$ cat src/rtl/riscv_mem_pkg.sv
// Shared types and default widths for the core's memory-port arbitration.
//   owner_t : which requester currently holds the memory port
//   state_t : arbiter FSM states
package riscv_mem_pkg;

  localparam int unsigned MEM_ADDR_W = 64;
  localparam int unsigned MEM_DATA_W = 64;
  localparam int unsigned MEM_STRB_W = MEM_DATA_W / 8;

  typedef enum logic [1:0] {
    OWN_NONE = 2'd0,
    OWN_IF   = 2'd1,
    OWN_LSU  = 2'd2
  } owner_t;

  typedef enum logic [1:0] {
    ST_IDLE = 2'd0,
    ST_REQ  = 2'd1,
    ST_WAIT = 2'd2
  } state_t;

endpackage

$ cat src/rtl/mem_arb_pick.sv
// Winner selection between instruction fetch and the LSU, plus the
// starvation counter that guarantees fetch forward progress.
//   clk, rst_n : clock, asynchronous active-low reset
//   if_req     : fetch request pending
//   lsu_req    : LSU request pending
//   arb_en     : arbiter is in IDLE and may take a decision this cycle
//   winner     : OWN_LSU / OWN_IF, or OWN_NONE when nobody requests
module mem_arb_pick
  import riscv_mem_pkg::*;
#(
  parameter int unsigned STARVE_MAX = 4
) (
  input  logic   clk,
  input  logic   rst_n,
  input  logic   if_req,
  input  logic   lsu_req,
  input  logic   arb_en,
  output owner_t winner
);

  localparam logic [3:0] CNT_MAX = 4'(STARVE_MAX);

  logic [3:0] starve_cnt;

  // LSU has priority unless fetch has already lost CNT_MAX times in a row.
  always_comb begin
    winner = OWN_NONE;
    if (lsu_req && !(if_req && (starve_cnt == CNT_MAX))) begin
      winner = OWN_LSU;
    end else if (if_req) begin
      winner = OWN_IF;
    end
  end

  always_ff @(posedge clk or negedge rst_n) begin
    if (!rst_n) begin
      starve_cnt <= '0;
    end else if (arb_en && (winner != OWN_NONE)) begin
      if ((winner == OWN_LSU) && if_req) begin
        starve_cnt <= (starve_cnt == CNT_MAX) ? starve_cnt : starve_cnt + 4'd1;
      end else begin
        starve_cnt <= '0;
      end
    end
  end

endmodule

$ cat src/rtl/mem_port_arbiter.sv
// Shares the core's single memory port between instruction fetch (IF) and
// the load/store unit (LSU); one outstanding transaction at a time.
//   clk, rst_n              : clock, asynchronous active-low reset
//   if_req/if_addr          : fetch request, held until if_gnt
//   if_gnt/if_rvalid/if_rdata : fetch accept and one-cycle response
//   lsu_req/we/addr/wdata/wstrb : LSU request, held until lsu_gnt
//   lsu_gnt/lsu_rvalid/lsu_rdata : LSU accept and one-cycle response
//   mem_req/we/addr/wdata/wstrb : request to unified memory
//   mem_gnt/mem_rvalid/mem_rdata : memory accept and response
//   busy                    : a transaction is in progress
module mem_port_arbiter
  import riscv_mem_pkg::*;
#(
  parameter int unsigned ADDR_W     = MEM_ADDR_W,
  parameter int unsigned DATA_W     = MEM_DATA_W,
  parameter int unsigned STARVE_MAX = 4
) (
  input  logic                clk,
  input  logic                rst_n,
  input  logic                if_req,
  input  logic [ADDR_W-1:0]   if_addr,
  output logic                if_gnt,
  output logic                if_rvalid,
  output logic [DATA_W-1:0]   if_rdata,
  input  logic                lsu_req,
  input  logic                lsu_we,
  input  logic [ADDR_W-1:0]   lsu_addr,
  input  logic [DATA_W-1:0]   lsu_wdata,
  input  logic [DATA_W/8-1:0] lsu_wstrb,
  output logic                lsu_gnt,
  output logic                lsu_rvalid,
  output logic [DATA_W-1:0]   lsu_rdata,
  output logic                mem_req,
  output logic                mem_we,
  output logic [ADDR_W-1:0]   mem_addr,
  output logic [DATA_W-1:0]   mem_wdata,
  output logic [DATA_W/8-1:0] mem_wstrb,
  input  logic                mem_gnt,
  input  logic                mem_rvalid,
  input  logic [DATA_W-1:0]   mem_rdata,
  output logic                busy
);

  state_t state, state_n;
  owner_t owner, owner_n;
  owner_t winner;

  mem_arb_pick #(
    .STARVE_MAX(STARVE_MAX)
  ) u_pick (
    .clk    (clk),
    .rst_n  (rst_n),
    .if_req (if_req),
    .lsu_req(lsu_req),
    .arb_en (state == ST_IDLE),
    .winner (winner)
  );

  always_ff @(posedge clk or negedge rst_n) begin
    if (!rst_n) begin
      state <= ST_IDLE;
      owner <= OWN_NONE;
    end else begin
      state <= state_n;
      owner <= owner_n;
    end
  end

  // Address/data are passed through from the locked owner rather than
  // registered; requesters hold their fields stable until granted.
  always_comb begin
    state_n    = state;
    owner_n    = owner;
    mem_req    = 1'b0;
    mem_we     = 1'b0;
    mem_addr   = '0;
    mem_wdata  = '0;
    mem_wstrb  = '0;
    if_gnt     = 1'b0;
    lsu_gnt    = 1'b0;
    if_rvalid  = 1'b0;
    lsu_rvalid = 1'b0;
    if_rdata   = '0;
    lsu_rdata  = '0;
    busy       = (state != ST_IDLE);

    case (state)
      ST_IDLE: begin
        if (winner != OWN_NONE) begin
          owner_n = winner;
          state_n = ST_REQ;
        end
      end

      ST_REQ: begin
        mem_req = 1'b1;
        if (owner == OWN_LSU) begin
          mem_we    = lsu_we;
          mem_addr  = lsu_addr;
          mem_wdata = lsu_wdata;
          mem_wstrb = lsu_wstrb;
        end else begin
          mem_addr  = if_addr;
        end
        if (mem_gnt) begin
          if (owner == OWN_LSU) begin
            lsu_gnt = 1'b1;
          end else begin
            if_gnt  = 1'b1;
          end
          state_n = ST_WAIT;
        end
      end

      ST_WAIT: begin
        if (mem_rvalid) begin
          if (owner == OWN_LSU) begin
            lsu_rvalid = 1'b1;
            lsu_rdata  = mem_rdata;
          end else begin
            if_rvalid  = 1'b1;
            if_rdata   = mem_rdata;
          end
          owner_n = OWN_NONE;
          state_n = ST_IDLE;
        end
      end

      default: begin
        state_n = ST_IDLE;
        owner_n = OWN_NONE;
      end
    endcase
  end

endmodule

$ cat config.mk
export PLATFORM = asap7
export DESIGN_NAME = mem_port_arbiter
export DESIGN_NICKNAME = d
export VERILOG_FILES = /design/src/rtl/riscv_mem_pkg.sv /design/src/rtl/mem_arb_pick.sv /design/src/rtl/mem_port_arbiter.sv
export SDC_FILE = /design/constraint.sdc
export NUM_CORES = 1
export LEC_CHECK = 0
export BUFFER_PORTS_ARGS = -buffer_cell BUFx2_ASAP7_75t_R
export CORE_AREA = 1.2 1.2 17.4 17.6
export CORNER = BC
export CTS_BUF_LIST = BUFx2_ASAP7_75t_R
export DETAILED_ROUTE_END_ITERATION = 8
export DIE_AREA = 0 0 18.6 18.8
export GPL_ROUTABILITY_DRIVEN = 0
export PLACE_DENSITY = 0.66
export RECOVER_POWER = 25
export SLEW_MARGIN = 20
export SYNTH_ARGS = -nofsm -noshare
export SYNTH_HDL_FRONTEND = slang
export SYNTH_SLANG_ARGS = --single-unit
$ cat constraint.sdc
# times in ps, capacitances in fF
create_clock -name clk -period 170 [get_ports clk]
set_input_delay 8.5 -clock clk [delete_from_list [all_inputs] [get_ports clk]]
set_output_delay 8.5 -clock clk [all_outputs]
set_load 2 [all_outputs]
# Word level (Yosys, flattened, before mapping)

Index checks and enable logic that the tools add are counted.

Memory bits (writable): 0
Bits in latches: 0
Bits of input ports: 271
Bits in read-only memories: 0
Register bits: 8
Logic and storage cells: 60
Memories: 0

$mul: 0
Muxes and demuxes: 35
Reductions and logical operators: 11
Shift-type cells: 0
Bitwise logic cells: 1
Magnitude comparators: 0
$add $sub $neg: 1
Equality and inequality tests: 9
Div/mod/pow operators: 0

Operator list:

| kind                                                             | number |
|---|---|
| 64-bit two-way mux                                               | 10 |
| 8-bit two-way mux                                                | 2 |
| 1-bit two-way mux                                                | 14 |
| 2-bit one-hot mux with 3 select lines                            | 2 |
| 2-bit two-way mux                                                | 5 |
| 4-bit two-way mux                                                | 2 |
| 2-bit inequality test (second input constant)                    | 4 |
| 2-bit == test (second input constant)                            | 3 |
| 3-bit AND reduction                                              | 2 |
| 4-bit by 1-bit adder with 4-bit output (second input constant)   | 1 |
| 4-bit by 3-bit == test with 1-bit output (second input constant) | 1 |
| 1-bit logical AND                                                | 4 |
| 2-bit nonzero test                                               | 2 |
| 2-bit by 1-bit == test with 1-bit output (second input constant) | 1 |
| 2-bit zero test                                                  | 1 |
| 2-bit AND reduction                                              | 1 |
| 1-bit zero test                                                  | 1 |
| 1-bit NOT                                                        | 1 |

# Longest topological paths before layout

Gate-level depths: netlist of run 1.

Depth after elaboration: 9
Mapped depth: 6

# Modules after synthesis

From an unflattened synthesis of run 1, not the netlist that was laid out.

Cell total of the unflattened synthesis: 534
Area, all modules: 51.409 um2

By module, submodules not included:

| module           | times used | cells an instance | area each (um2) | sequential area each (um2) |
|---|---|---|---|---|
| mem_port_arbiter | 1          | 501               | 47.137          | 1.516 |
| mem_arb_pick     | 1          | 33                | 4.272           | 1.516 |

# Least setup slack after synthesis of run 1

Ideal clock, no wire load.

Kind: reg-to-output
Start point: register owner[1]
End point: output lsu_rdata[10]
Cell stages (with the launch flop): 7
Setup slack: 11.2 ps
Data arrival time: 150.3 ps
Required time: 161.5 ps
Path buffers: 2
Path through: DFFASRHQNx1 -> INVx2 -> AND2x4 -> AND4x2 -> BUFx12f -> BUFx12f -> AND2x4

Cells in the longest elaborated chain, start to end: 4

Ends and longest elaborated chain:

| item                     | RTL line                | source |
|---|---|---|
| start: declaration       | mem_port_arbiter.sv:45  | `owner_t owner, owner_n;` |
| start signal: assignment | mem_port_arbiter.sv:65  | `owner <= owner_n;` |
| 2-bit == test            | mem_port_arbiter.sv:117 | `if (owner == OWN_LSU) begin` |
| 64-bit two-way mux       | mem_port_arbiter.sv:117 |  |
| 64-bit two-way mux       | mem_port_arbiter.sv:116 | `if (mem_rvalid) begin` |
| 64-bit two-way mux       | mem_port_arbiter.sv:87  | `case (state)` |
| end: declaration         | mem_port_arbiter.sv:32  | `output logic [DATA_W-1:0] lsu_rdata,` |

No other way between the ends.

# Worst setup path after layout of run 1

Start point: register owner[0]
End point: output lsu_rdata[56]

Same word-level chain as after synthesis.

==> impl_metrics.tcl, run 1 <==
set metrics [dict create \
    grt_pass1_wl_um 4188 \
    maxCapViolCount 0 \
    die_height_um 18.80 \
    synth_commonest_cells "AND3x1 (143), AND2x4 (102), AND2x2 (94)" \
    synth-seq-cells 8 \
    die_x_um 18.60 \
    clockBufferDepth 2 \
    dieArea_sq_um 349.7 \
    drtIter0Drc 98 \
    cts-root-buf "BUFx2" \
    max-vdd-ir-drop_mv 13.12 \
    holdWs_ps -0.6022 \
    core_region_area_sq_um 261.6 \
    start_util_pct 20.88 \
    clock_sinks 8 \
    maxSlewViolCount 0 \
    syn_inst 512 \
    syn-cell-area_sq_um 54.60 \
    ys_async_sr_fraction_pct 100.0 \
    grt_use_total_pct 9.448 \
    final.setup.worst_slack_ps -43.45 \
    fmax_ghz 4.685 \
    wirelength_um 3192 \
    hold_viol_final 1 \
    first_global_vias 7227 \
    power.density_nw_per_um2 35790 \
    post_drt_wl_per_cell_um 2.608 \
    vias_per_cell 6.296 \
    dp_hpwl_um 2401 \
    port_buffers 541 \
    endpoint "lsu_rdata[56]" \
    ys_warn_count 1 \
    cts_made_buffers 3 \
    synth_most_common_cell "AND3x1" \
    relSlewSlack_pct 86.55 \
    worst_slew_pin_slew_ps 43.05 \
    avgSynthCellArea_sq_um 0.1066 \
    cp_max_fo 5 \
    yosys.cell_types.count 26 \
    pin_count 542 \
    cp-start-kind "register" \
    violations "negative hold slack, negative setup slack" \
    diodes 0 \
    utilization_pct 46.03 \
    hp-class "input pin to register" \
    cts_tree "built" \
    cts.reportedPaths.clkPinSlew_ps 12 \
    ys_top_cells_by_area "AND2x4 (27%), AND3x1 (23%), AND2x2 (15%)" \
    p_leak_nw 108.0 \
    grt_max_degree 34 \
    worst_ep_arrival_time_ps 205 \
    reg2regPathDepth 5 \
    placed_cell_area_sq_um 95.73 \
    ant_nets 0 \
    seq_area_frac_synth_pct 5.554 \
    yosysTopAreaCell "AND2x4" \
    drive_gt1_share_pct 76.99 \
    synthFlopType "DFFASRHQNx1" \
    htreeDepth 1 \
    r2r_start "state[1]$_DFFE_PN0P_" \
    fin_nets 1377 \
    synth_top_area_share_pct 27.24 \
    areaGrowthSynthToFinish_pct 120.5 \
    timing.final.crit_share_pct 125.6 \
    place_ws_ps -13.85 \
    via_count 7706 \
    rows 60 \
    reg2reg_slack_ps 5 \
    clkLatencyLatePin_ps 28 \
    drcViolationCount 0 \
    post-route-min-period_ps 213.5 \
    crit_start "owner[0]$_DFFE_PN0P_" \
    worstPathRequired_ps 162 \
    overflow 0 \
    finalSetupViolCount 270 \
    min_from "mem_gnt" \
    reg2reg_to "u_pick.starve_cnt[2]$_DFFE_PN0P_" \
    fin_worst_skew_ps 1.498 \
    fillerInstances 1196 \
    dr.pass1.iters 2 \
    finalInstanceArea_sq_um 120.4 \
    outcome "complete, but fails checks" \
    critPathKind "register to output port" \
    rsz0062_at_grt "yes" \
    crit_path_end_kind "output port" \
    setup_tns_ps -8400 \
]
-- layout make-up --
class | count | area (sq um) | area share, %
multi-input combinational | 433 | 45.61 | 37.88
sequential | 8 | 3.033 | 2.519
tie | 8 | 0.3499 | 0.2906
tap | 120 | 3.499 | 2.906
inverter | 11 | 0.5103 | 0.4238
timing repair buffer | 641 | 67.18 | 55.80
clock buffer | 3 | 0.2187 | 0.1816
-- metrics by stage --
step | std cells | total power [mW]
after floorplan | 519 | 2.148
after global placement | 1156 | 3.009
after CTS | 1186 | 3.536
after detailed placement | 1156 | 3.008
after global routing | 1224 | 4.448
final | 1224 | 4.309
-- cell families after synthesis --
group / synth area share [%]
and+or+nand+nor: 67.48
AOI/OAI and AO/OA: 13.46
buffers and inverters: 13.43
DFF: 5.554
other: 0.08011
-- power by group --
group | leakage [nW] | internal, mW | switching [mW] | total, mW
sequential | 0.862 | 0.0978 | 0.0263 | 0.124
clock | 0.130 | 0.0236 | 0.0238 | 0.0474
combinational | 107 | 2.42 | 1.72 | 4.14
total | 108 | 2.54 | 1.77 | 4.31
-- worst min path at each step --
stage                                        to  slack [ps]  cells past startpoint
2_1_floorplan              owner[0]$_DFFE_PN0P_          -8                      0
3_3_place_gp   u_pick.starve_cnt[2]$_DFFE_PN0P_          14                      1
3_5_place_dp   u_pick.starve_cnt[2]$_DFFE_PN0P_          14                      1
4_1_cts                    state[1]$_DFFE_PN0P_        0.09                      2
5_1_grt                    state[1]$_DFFE_PN0P_         0.7                      2
6_report                   state[1]$_DFFE_PN0P_        -0.6                      2
-- state kept, by name (all words and copies together) (netlist names) --
| register | flops |
|---|---|
| owner | 2 |
| u_pick.starve_cnt | 4 |
| state | 2 |
-- critical path, stage by stage, from the launching register on --
cell and delay [ps]:
DFFASRHQNx1 46, BUFx3 17, AND2x4 16, AND4x2 30, BUFx6f 17, BUFx6f 15, AND2x2 16, BUFx2 15
-- metal layers --
layer / track usage [%] / up-vias / routed length, um
M1: - / 2885 / -
M2: 17.99 / 3778 / 1034
M3: 17.11 / 760 / 1337
M4: 6.716 / 281 / 523
M5: 5.126 / 2 / 297
M6: 0 / 0 / 0
M7: 0 / - / 0
-- cell usage in the layout, fill, tap and decap left out, types with 5 or more instances in the layout --
master,instances
BUFx2,344
BUFx6f,153
AND3x1,143
AND2x4,120
BUFx3,100
AND2x2,76
AO21x1,70
BUFx12f,35
INVx1,9
DFFASRHQNx1,8
TIEHIx1,8
BUFx4f,6
NAND2x1,5
-- timing repair --
action | in CTS | in global routing
gates cloned | 19 | 19
endpoints found under the setup margin | 270 | 270
gates resized for setup | 395 | 194
pin swaps | 47 | 73
setup buffers | 6 | 19
hold endpoints to repair | 8 | 0
hold buffers | 2 | 0
No activity file was read; power rests on OpenSTA's default activity.
==> run 2: changes to the inputs <==
Settings changed: PLACE_DENSITY 0.66 to 0.59.
==> run 2 against run 1 <==
The flow finishes with violations (negative setup slack). Setup slack improved by 2.8 ps. First-iteration DRC count is 49% higher. Flip-flop and latch count is the same. Register-to-register slack is essentially flat. Via count fell by 2.1%. Sequential share of layout area increased by 0.16 points. Count of clock-buffer cells in the layout is the same. Utilization shrank 2.7 points. Worst hold slack better by 1.6 ps. Cell area is 5.9% lower. Clock power barely moved. Global-route usage decreased by 0.13 points. Critical path type unchanged. Critical endpoint is now lsu_rdata[46].
==> impl_metrics.tcl, run 2 (same netlist as run 1, synthesis figures left out) <==
set metrics [dict create \
    cts.reportedPaths.clkPinSlew_ps 11 \
    htreeDepth 1 \
    violations "negative setup slack" \
    regMostFlops "u_pick.starve_cnt" \
    pin_count 542 \
    dp_hpwl_um 2383 \
    fin_worst_skew_ps 1.542 \
    timing.final.crit_share_pct 123.9 \
    rows 60 \
    reg.largest.list "u_pick.starve_cnt: 4 flops, owner: 2 flops, state: 2 flops" \
    critPathSlowestCell "DFFASRHQNx1" \
    m4_length_um 481 \
    final.setup.worst_slack_ps -40.63 \
    finalSetupViolCount 270 \
    worst_slew_pin_slew_ps 37.66 \
    clock_sinks 8 \
    fmax_ghz 4.748 \
    dr_wl_m3_um 1292 \
    via_count 7546 \
    cts_tree "built" \
    switching_share_pct 43.18 \
    pwr-share-seq_pct 3.1 \
    comb_power_share_pct 95.7 \
    worst_ep_arrival_time_ps 202 \
    placed_cell_area_sq_um 96.29 \
    die_x_um 18.60 \
    mostFrequentLayoutCells "BUFx2 (418), AND3x1 (143), AND2x4 (114), BUFx6f (105), AND2x2 (84)" \
    critPathKind "register to output port" \
    start_util_pct 20.88 \
    cts_made_buffers 3 \
    worstPathRequired_ps 162 \
    finalInstanceArea_sq_um 113.3 \
    utilization_pct 43.30 \
    hold_viol_final 0 \
    power.switching_mw 1.710 \
    relSlewSlack_pct 88.23 \
    clkLatencyLatePin_ps 28 \
    holdWs_ps 1.015 \
    maxSlewViolCount 0 \
    pwr-share-clk_pct 1.2 \
    final_cells 1215 \
    drive_gt1_share_pct 76.80 \
    cp-start-kind "register" \
    rsz0062_at_grt "yes" \
    power.density_nw_per_um2 34960 \
    grt_use_total_pct 9.316 \
    dr.pass1.iters 3 \
    maxCapViolCount 0 \
    vias_per_cell 6.211 \
    ant_nets 0 \
    critPathMostFrequentCell "AND2x4" \
    fin_nets 1368 \
    hp-class "input pin to asynchronous set/reset pin" \
    dieArea_sq_um 349.7 \
    port_buffers 541 \
    cp_slowest_stage_delay_ps 45 \
    overflow 0 \
    critPathBufInv 4 \
    p_int_mw 2.249 \
    crit_path_end_kind "output port" \
    grt_max_degree 22 \
    post-route-min-period_ps 210.6 \
    grt_pass1_wl_um 4134 \
    areaGrowthSynthToFinish_pct 107.4 \
    outcome "complete, but fails checks" \
    layout_commonest_cell "BUFx2" \
    wirelength_um 3086 \
    core_region_area_sq_um 261.6 \
    largest_reg_flops 4 \
    cp_max_fo 7 \
    clockBufferDepth 2 \
    diodes 0 \
    fillerInstances 1270 \
    cp_top_family "buffers and inverters" \
    max-vdd-ir-drop_mv 9.664 \
    dp_cells 1165 \
    first_global_vias 7190 \
    cts-root-buf "BUFx2" \
    post_drt_wl_per_cell_um 2.540 \
    die_height_um 18.80 \
    path_cells "INVx2 -> AND2x4 -> AND4x2 -> BUFx6f -> BUFx4f -> AND2x4 -> BUFx2" \
    p_total_mw 3.959 \
    drcViolationCount 0 \
    p_leak_nw 97.35 \
    wl_m2_um 1004 \
    drtIter0Drc 146 \
]
-- run 2: worst min-delay path: stages --
cell,delay [ps]
BUFx2,10
BUFx2,12
BUFx2,20
-- run 2: final timing paths --
kind,from,to,slack [ps],cells past startpoint
setup / recovery,owner[1]$_DFFE_PN0P_,lsu_rdata[46],-41,7
hold / removal,rst_n,state[0]$_DFFE_PN0P_,1,3
setup reg to reg,state[0]$_DFFE_PN0P_,u_pick.starve_cnt[1]$_DFFE_PN0P_,6,6
hold reg to reg,u_pick.starve_cnt[2]$_DFFE_PN0P_,u_pick.starve_cnt[2]$_DFFE_PN0P_,46,1
max in group asynchronous,rst_n,u_pick.starve_cnt[1]$_DFFE_PN0P_,158,3
min in group clk,mem_gnt,state[1]$_DFFE_PN0P_,2,2
-- run 2: area by class of cell --
cell class	count	area [sq um]	area share, %
repair buffers	630	60.17	53.13
multi-input cells	435	45.43	40.11
well taps	120	3.499	3.090
flip-flops and latches	8	3.033	2.678
inverters	11	0.5540	0.4892
tie cells	8	0.3499	0.3090
clock buffers	3	0.2187	0.1931
-- run 2: metal layers --
| layer | vias up | global-route usage, % | share of wire (%) |
|---|---|---|---|
| M1 | 2869 | - | - |
| M2 | 3651 | 18.13 | 33 |
| M3 | 757 | 16.92 | 42 |
| M4 | 267 | 5.903 | 16 |
| M5 | 2 | 5.277 | 9.9 |
| M6 | 0 | 0 | 0 |
| M7 | - | 0 | 0 |
-- run 2: repair_timing --
item,4_1_cts,5_1_grt
endpoints found under the setup margin,270,272
gates cloned,20,15
hold buffers,2,0
resized for setup,238,168
endpoints found under the hold margin,8,0
pin swaps,46,24
setup buffers,5,7
-- run 2: power by group through the flow --
stage	registers (mW)	logic [mW]	clock network, mW
floorplan	0.120	2.03	0
global placement	0.127	2.94	0
detailed placement	0.126	2.93	0
CTS	0.125	3.44	0.0474
global route	0.126	3.93	0.0507
finish	0.123	3.79	0.0471
-- run 2: through the flow --
step           setup TNS, ps  worst slack (ps)
5_1_grt               -10590            -46.41
3_3_place_gp          -828.2            -12.18
6_report               -8610            -40.63
3_5_place_dp          -888.5            -12.90
2_1_floorplan              0             11.25
4_1_cts                -8258            -39.35
==> run 3: changes to the inputs <==
Settings changed: CAP_MARGIN set to 0, PLACE_DENSITY 0.59 to 0.61.
Clock period 170 ps to 180 ps, I/O delays scaled along.
==> run 3 against run 2 <==
The run still ends with negative setup slack unresolved. Critical path depth unchanged. Via count down 1.5%. Largest power group unchanged. Utilization increased by 0.18 points. Critical endpoint is now mem_addr[56]. Register-to-register slack better by 11 ps. Clock skew fell by 0.38 ps.
==> impl_metrics.tcl, run 3 (same netlist as run 1, synthesis figures left out) <==
set metrics [dict create \
    reg2regPathDepth 6 \
    drive_gt1_share_pct 76.28 \
    start_util_pct 20.88 \
    holdWs_ps 0.1853 \
    clock_sinks 8 \
    worst_ep_arrival_time_ps 212 \
    clockBufferDepth 2 \
    dr.pass1.iters 4 \
    mostFrequentLayoutCells "BUFx2 (399), AND3x1 (143), BUFx6f (124), AND2x4 (122), AND2x2 (74)" \
    cts-root-buf "BUFx2" \
    first_global_vias 7015 \
    overflow 0 \
    critPathSlowestCell "DFFASRHQNx1" \
    fmax_ghz 4.528 \
    htreeDepth 1 \
    hp-class "input pin to register" \
    port_buffers 541 \
    cp_top_family "buffers and inverters" \
    reg.largest.list "u_pick.starve_cnt: 4 flops, owner: 2 flops, state: 2 flops" \
    reg2reg_to "u_pick.starve_cnt[1]$_DFFE_PN0P_" \
    grt_use_total_pct 9.293 \
    largest_reg_flops 4 \
    endpoint "mem_addr[56]" \
    place_ws_ps -5.473 \
    m4_length_um 505 \
    cp_max_fo 40 \
    die_x_um 18.60 \
    cts.reportedPaths.clkPinSlew_ps 11 \
    critPathKind "register to output port" \
    layout_commonest_cell "BUFx2" \
    grt_max_degree 41 \
    clkLatencyLatePin_ps 28 \
    wl_m2_um 978 \
    ant_nets 0 \
    final.setup.worst_slack_ps -40.83 \
    finalSetupViolCount 270 \
    diodes 0 \
    post-route-min-period_ps 220.8 \
    cp.depth 7 \
    vias_per_cell 6.242 \
    max-vdd-ir-drop_mv 8.970 \
    fin_nets 1344 \
    critPathBufInv 4 \
    dr_wl_m3_um 1261 \
    areaGrowthSynthToFinish_pct 108.3 \
    wirelength_um 3043 \
    outcome "complete, but fails checks" \
    drcViolationCount 0 \
    regMostFlops "u_pick.starve_cnt" \
    cp_slowest_stage_delay_ps 45 \
    timing.final.crit_share_pct 122.7 \
    worst_slew_pin_slew_ps 66.62 \
    maxSlewViolCount 0 \
    pin_count 542 \
    hold_viol_final 0 \
    reg2reg_slack_ps 17 \
    worstPathRequired_ps 171 \
    cts_made_buffers 3 \
    fin_worst_skew_ps 1.165 \
    dieArea_sq_um 349.7 \
    cp-start-kind "register" \
    rsz0062_at_grt "yes" \
    rows 60 \
    p_leak_nw 101.7 \
    relSlewSlack_pct 79.18 \
    drtIter0Drc 168 \
    via_count 7434 \
    violations "negative setup slack" \
    min_from "mem_gnt" \
    crit_path_end_kind "output port" \
    r2r_start "state[0]$_DFFE_PN0P_" \
    die_height_um 18.80 \
    dp_hpwl_um 2351 \
    cts_tree "built" \
    grt_pass1_wl_um 4145 \
    path_cells "INVx2 -> BUFx3 -> BUFx12f -> AND3x1 -> AO21x1 -> AND2x2 -> BUFx2" \
    crit_start "owner[1]$_DFFE_PN0P_" \
    post_drt_wl_per_cell_um 2.555 \
    power.density_nw_per_um2 30490 \
    maxCapViolCount 0 \
    core_region_area_sq_um 261.6 \
]
[run 3: worst register-to-register path, stage by stage (launching register included)]
cell         delay [ps]
DFFASRHQNx1          45
BUFx3                18
BUFx3                16
OA21x2               20
AND2x2               17
AND4x1               22
AO21x1               12
[run 3: how the worst min path moves through the flow]
stage | end | slack (ps) | depth (start not counted)
2_1_floorplan | owner[0]$_DFFE_PN0P_ | -8 | 0
3_3_place_gp | u_pick.starve_cnt[2]$_DFFE_PN0P_ | 14 | 1
3_5_place_dp | u_pick.starve_cnt[3]$_DFFE_PN0P_ | 15 | 1
4_1_cts | state[1]$_DFFE_PN0P_ | 0.05 | 2
5_1_grt | state[1]$_DFFE_PN0P_ | 0.4 | 2
6_report | state[1]$_DFFE_PN0P_ | 0.2 | 2
[run 3: where the power goes]
group	switching, mW	internal (mW)
clock	0.0232	0.0223
combinational	1.48	1.82
sequential	0.0215	0.0923
[run 3: layout make-up]
cell class                 instances  area [sq um]
tap                              120         3.499
multi-input combinational        432         45.61
timing repair buffer             609         60.51
tie                                8        0.3499
fill                            1227         147.8
inverter                          11        0.5103
clock buffer                       3        0.2187
sequential                         8         3.033
[run 3: timing repair]
item	4_1_cts	5_1_grt
endpoints found under the setup margin	270	270
hold buffers	2	0
pin swaps	54	48
gates resized for setup	324	146
hold endpoints to repair	8	0
gates cloned	15	6
setup buffers	8	4
[run 3: per-stage QoR]
stage               setup TNS [ps]  std cells  power, mW  instance area (sq um)  util (%)
finish                       -6502       1191      3.468                  113.7     43.48
global route                 -7787       1191      3.593                  113.7     43.48
CTS                          -5589       1181      3.280                  108.6     41.52
detailed placement          -145.6       1153      2.812                  95.41     36.48
global placement            -54.23       1153      2.814                  95.41     36.48
floorplan                        0        519      2.028                  54.91         -
[run 3: layer usage]
layer  vias to the layer above  GRT usage, %  part of all wire, %
M4                         237         6.193                   17
M2                        3616         18.32                   32
M6                           0             0                    0
M1                        2816             -                    -
M3                         765         16.52                   41
M7                           -             0                    0
M5                           0         5.161                  9.8
